<file path="src/rtl/sram_1r1w_fwd_pkg.sv">
// Shared helpers for the 1R1W flop-based memory.
package sram_1r1w_fwd_pkg;

   // True when an address selects a real entry of a SIZE-entry array.
   function automatic logic in_range(input int unsigned addr, input int unsigned size);
      return addr < size;
   endfunction

endpackage : sram_1r1w_fwd_pkg

</file>
<file path="src/rtl/sram_1r1w_fwd.sv">
// Single-clock 1R1W memory built from flops. One synchronous write port and
// one registered read port (1-cycle latency); an optional same-cycle
// write-to-read forwarding path is selected at elaboration time.
module sram_1r1w_fwd
   import sram_1r1w_fwd_pkg::*;
#(
   parameter int DATA_WIDTH = 32,
   parameter int SIZE       = 64,
   parameter int ADDR_WIDTH = 6,
   parameter int FORWARDING = 0
) (
   input  logic                  clk,
   input  logic                  reset_n,
   input  logic                  rd_enable,
   input  logic [ADDR_WIDTH-1:0] rd_addr,
   output logic [DATA_WIDTH-1:0] rd_data,
   input  logic                  wr_enable,
   input  logic [ADDR_WIDTH-1:0] wr_addr,
   input  logic [DATA_WIDTH-1:0] wr_data
);

   logic [DATA_WIDTH-1:0] mem [SIZE];
   logic                  wr_ok;
   logic                  rd_ok;
   logic [DATA_WIDTH-1:0] rd_array;
   logic [DATA_WIDTH-1:0] rd_next;

   // Out-of-range addresses never touch the array: writes drop, reads yield 0.
   assign wr_ok = wr_enable && in_range(32'(wr_addr), 32'(SIZE));
   assign rd_ok = in_range(32'(rd_addr), 32'(SIZE));

   // Storage array: cleared by reset, written on accepted writes.
   // NOTE: this array is plain flops used for LRU/tag state that must start
   // known, so it is reset like any other register; a real SRAM macro would not be.
   always_ff @(posedge clk or negedge reset_n) begin
      if (!reset_n) begin
         for (int i = 0; i < SIZE; i++) begin
            mem[i] <= '0;
         end
      end else if (wr_ok) begin
         // NOTE: non-blocking assignment, so a read on this same edge still
         // samples the pre-write contents of the array.
         mem[wr_addr] <= wr_data;
      end
   end

   // Array lookup for the read address; zero when the address is out of range.
   always_comb begin
      // NOTE: default first so no path leaves rd_array unassigned (no latch).
      rd_array = '0;
      if (rd_ok) begin
         rd_array = mem[rd_addr];
      end
   end

   // Forwarding mux exists only when FORWARDING is set; otherwise the read
   // returns the old contents and no address comparator is built.
   generate
      if (FORWARDING != 0) begin : g_fwd
         assign rd_next = (wr_ok && (wr_addr == rd_addr)) ? wr_data : rd_array;
      end else begin : g_no_fwd
         assign rd_next = rd_array;
      end
   endgenerate

   // Read result register: loads on rd_enable, otherwise holds.
   always_ff @(posedge clk or negedge reset_n) begin
      if (!reset_n) begin
         rd_data <= '0;
      end else if (rd_enable) begin
         rd_data <= rd_next;
      end
   end

endmodule : sram_1r1w_fwd

</file>
<file path="config.mk">
export PLATFORM = asap7
export DESIGN_NAME = sram_1r1w_fwd
export DESIGN_NICKNAME = d
export VERILOG_FILES = /design/src/rtl/sram_1r1w_fwd_pkg.sv /design/src/rtl/sram_1r1w_fwd.sv
export SDC_FILE = /design/constraint.sdc
export NUM_CORES = 2
export LEC_CHECK = 0
export BUFFER_PORTS_ARGS = -buffer_cell BUFx2_ASAP7_75t_R
export CAP_MARGIN = 20
export CORE_UTILIZATION = 67
export CORNER = TC
export DETAILED_ROUTE_END_ITERATION = 8
export HOLD_SLACK_MARGIN = 8.0
export PLACE_DENSITY = 0.95
export SYNTH_ARGS = -nofsm -noshare
export SYNTH_HDL_FRONTEND = slang
export SYNTH_SLANG_ARGS = --single-unit
</file>
<file path="constraint.sdc">
# times in ps, capacitances in fF
create_clock -name clk -period 440 [get_ports clk]
set_clock_uncertainty 20 [all_clocks]
set_input_delay 44 -clock clk [delete_from_list [all_inputs] [get_ports clk]]
set_output_delay 44 -clock clk [all_outputs]
set_load 1 [all_outputs]
</file>
==> summary.md <==
| Metric | Value |
|---|---|
| Data arrival time of the critical path | approximately 480 ps |
| Max Root-Sink Buffers | 3 |
| Post-Layout Inst Area | 1730 µm² |
| CTS buffer count | 106 |
| Hold WC Path Type | primary input to flop |
| CTS tree | built |
| M4 global-route usage | 0.0881 |
| Avg Synthesized Cell Area | 0.141 µm² |
| Die Y | 50.5 µm |
| Die width | 50.5 µm |
| Input/output buffers | 79 |
| Clk slew on worst S/H paths | 17 ps |
| Fmax | 2710 MHz |
| Routed wl M4 | 10.1 mm |
| Htree depth | 3 |
| Power Total | 16.3 mW |
| DR WL M3 | 21.1 mm |
| Final period utilization | 0.838 |
| Vias post-DR | 115,952 |
| Min-Delay Path Depth | 5 |
| Hold Startpoint | wr_data[18] |
| Initial Util | 0.674 |
| RSZ-0062 raised after global routing | false |
| Crit Path Class | primary input to async pin |
| Post-place setup slack | 22.7 ps |
| Slew headroom | -0.402 |
| Worst-Skew Late Latency | 126 ps |
| Hold Path End | mem[1522] |
| Routed Antenna Nets | 0 |
| Startpoint types | primary input |
| Failing checks | max-slew violations |
| RePlAce Congestion | 0.622 |
| Post-synthesis cell type count | 24 |
| Outcome | finished, violations left |
| CTS resizes | 0 |
| Leakage | 1110 nW |
| First-pass GRT wire length | slightly above 60 mm |
| RR Endpoint | rd_data[4] |
| FILL cells | 8,303 |
| Cell count after synthesis | 11,187 |
| M2 WL | a little over 9 mm |
| Slew Limit Fails | 138 |
| Worst vdd ir | 7000 µV |
| Reg2reg setup slack | about 140 ps |
| Min Tclk post-route | 369 ps |
| Largest net degree at the start of global routing | 155 |
| # rows | 179 |
| Seq cells post-synth | 2,080 |
| R2r startpoint | mem[228] |
| Root Buffer | BUFx16f |
| Setup bufs post-CTS | 0 |
| Setup ws final | around 70 ps |
| Worst setup EP type | async pin |
| WL final | 42.6 mm |
| DP Wirelength | 25.5 mm |
| Slew @ Worst Pin | 449 ps |
| N_diodes | 0 |
| Iter 0 DRT Violations | 5,255 |
| Pre-Repair DR Iteration Count | 5 |
| WL per Instance | 3.17 µm |
| FF-to-FF path depth | 7 |
| DRC | 0 |
| CP Max Fanout | roughly 100 |
| Mapped Area | 1580 µm² |
| Area Overhead vs Synth | 9.45% |
| Number of max-cap violations | 0 |
| CP required | between 500 and 600 ps |
| Synth area leaders | DFFASRHQNx1 (50%), AO21x1 (14%), NOR2x1 (14%) |
| IO Count | 80 |
| Total GRT Usage | 0.195 |
| Post-Layout Cell Count | 13,450 |
| Dpl cell area | 1660 µm² |
| Yosys warnings | 1 |
| Post-synthesis sequential area ratio | 0.500 |
| M3 Resource Use GR | 0.408 |
| GRT overflow | 0 |
| Vias in the first global route | 103,977 |
| Synth top area share | 0.500 |
| Hold Fails Final Rpt | 0 |
| Placed Cells | 13,113 |
| Synth area leader | DFFASRHQNx1 |
| Core area | ~2300 µm² |
| Die area | ~2600 µm² |
| NumNets Final | 12,958 |
| Global route hottest layer | M3 |
| # setup viols final | 0 |
| Power per cell area | about 9500 nW/µm² |
| Setup_tns | 0 ps |
| # clock sinks | 2,080 |
| Share of layout cells above drive strength 1 | 0.145 |
| Post-CTS Hold Buffers | 137 |
| M2 Usage GRT | 0.408 |
| Detail-routed via count per cell | ~8.6 |
-- Yosys cell counts (all sizes together) --
master and n:
OA22 42, OA222 32, NAND2 605, AND4 13, BUF 1086, AO31 22, NOR2 2495, AND5 1
TIEHI 1, AND3 12, OR4 44, AND2 32, OA211 600, INV 1067, OA21 256, DFFASRHQN 2080
AO221 212, AO21 2514, OA221 64, OR3 9
-- power by group --
part | total [mW] | switching [mW] | internal [mW]
Clock | 4.82 | 2.05 | 2.76
Combinational | 3.85 | 1.83 | 2.03
Sequential | 7.66 | 0.965 | 6.70
-- registers in the layout, summed over array words and instances (netlist names) --
register and cells:
mem 2048, rd_data 32
-- through the flow --
| stage | util | hold slack [ps] |
|---|---|---|
| after global placement | 0.708 | 39.2 |
| after CTS | 0.737 | 8.28 |
| after global routing | 0.737 | 17.3 |
| after floorplan | - | 2.84 |
| final | 0.737 | 17.6 |
| after detailed placement | 0.708 | 35.0 |
-- layout by cell type (no fill, tap or decap), drive strengths merged --
cell type,synthesis,final
NAND2,605,605
AO31,22,22
AO221,212,212
INV,1067,1111
NOR2,2495,2495
AND4,13,13
OR3,9,9
OA21,256,256
OA211,600,600
OR4,44,44
OA221,64,64
AND5,1,1
AND2,32,32
DFFASRHQN,2080,2080
OA22,42,42
BUF,1086,772
AO21,2514,2514
AND3,12,12
TIEHI,1,2080
CKINVDC,0,6
OA222,32,32
-- critical path, stage by stage --
cell and delay [ps]:
BUFx2 13, BUFx2 16, BUFx2 17, BUFx8 20, BUFx2 38, BUFx2 119, BUFx3 72, BUFx10 51
-- cells by family (layout without fill, tap and decap cells) --
group / count (synthesis) / after routing / synth area share
AO/OA/AOI/OAI: 3742 / 3742 / 0.240
AND/OR/NAND/NOR: 3211 / 3211 / 0.179
buffers and inverters: 2153 / 1889 / 0.0808
flip-flops: 2080 / 2080 / 0.500
other: 1 / 2080 / 0.0000277
-- routing by layer --
layer  vias to the layer above  part of all wire
M1                       38055                 -
M4                        1783              0.24
M7                           -           0.00066
M2                       60531              0.21
M5                         112             0.052
M3                       15456              0.50
M6                          15            0.0030
-- worst max-delay path by stage --
stage,cells past startpoint,to,slack (ps),start
final,8,mem[410],71,reset_n
after global placement,5,rd_data[22],20,rd_addr[4]
after global routing,8,mem[18],70,reset_n
after CTS,2,rd_data[1],87,rd_data[1]
after detailed placement,9,rd_data[22],23,rd_addr[0]
after floorplan,9,rd_data[26],121,rd_addr[2]
-- cell type report --
| type | count | area, µm² | share of cell area |
|---|---|---|---|
| inverters | 1067 | 46.8 | 0.0271 |
| tie cells | 2080 | 91.0 | 0.0527 |
| repair buffers | 622 | 66.2 | 0.0383 |
| clock inverters | 50 | 6.12 | 0.00355 |
| multi-input cells | 6953 | 661 | 0.383 |
| flip-flops and latches | 2080 | 788 | 0.457 |
| clock buffers | 150 | 53.3 | 0.0309 |
| well taps | 448 | 13.1 | 0.00757 |
Power figures use the tool's default switching activity.
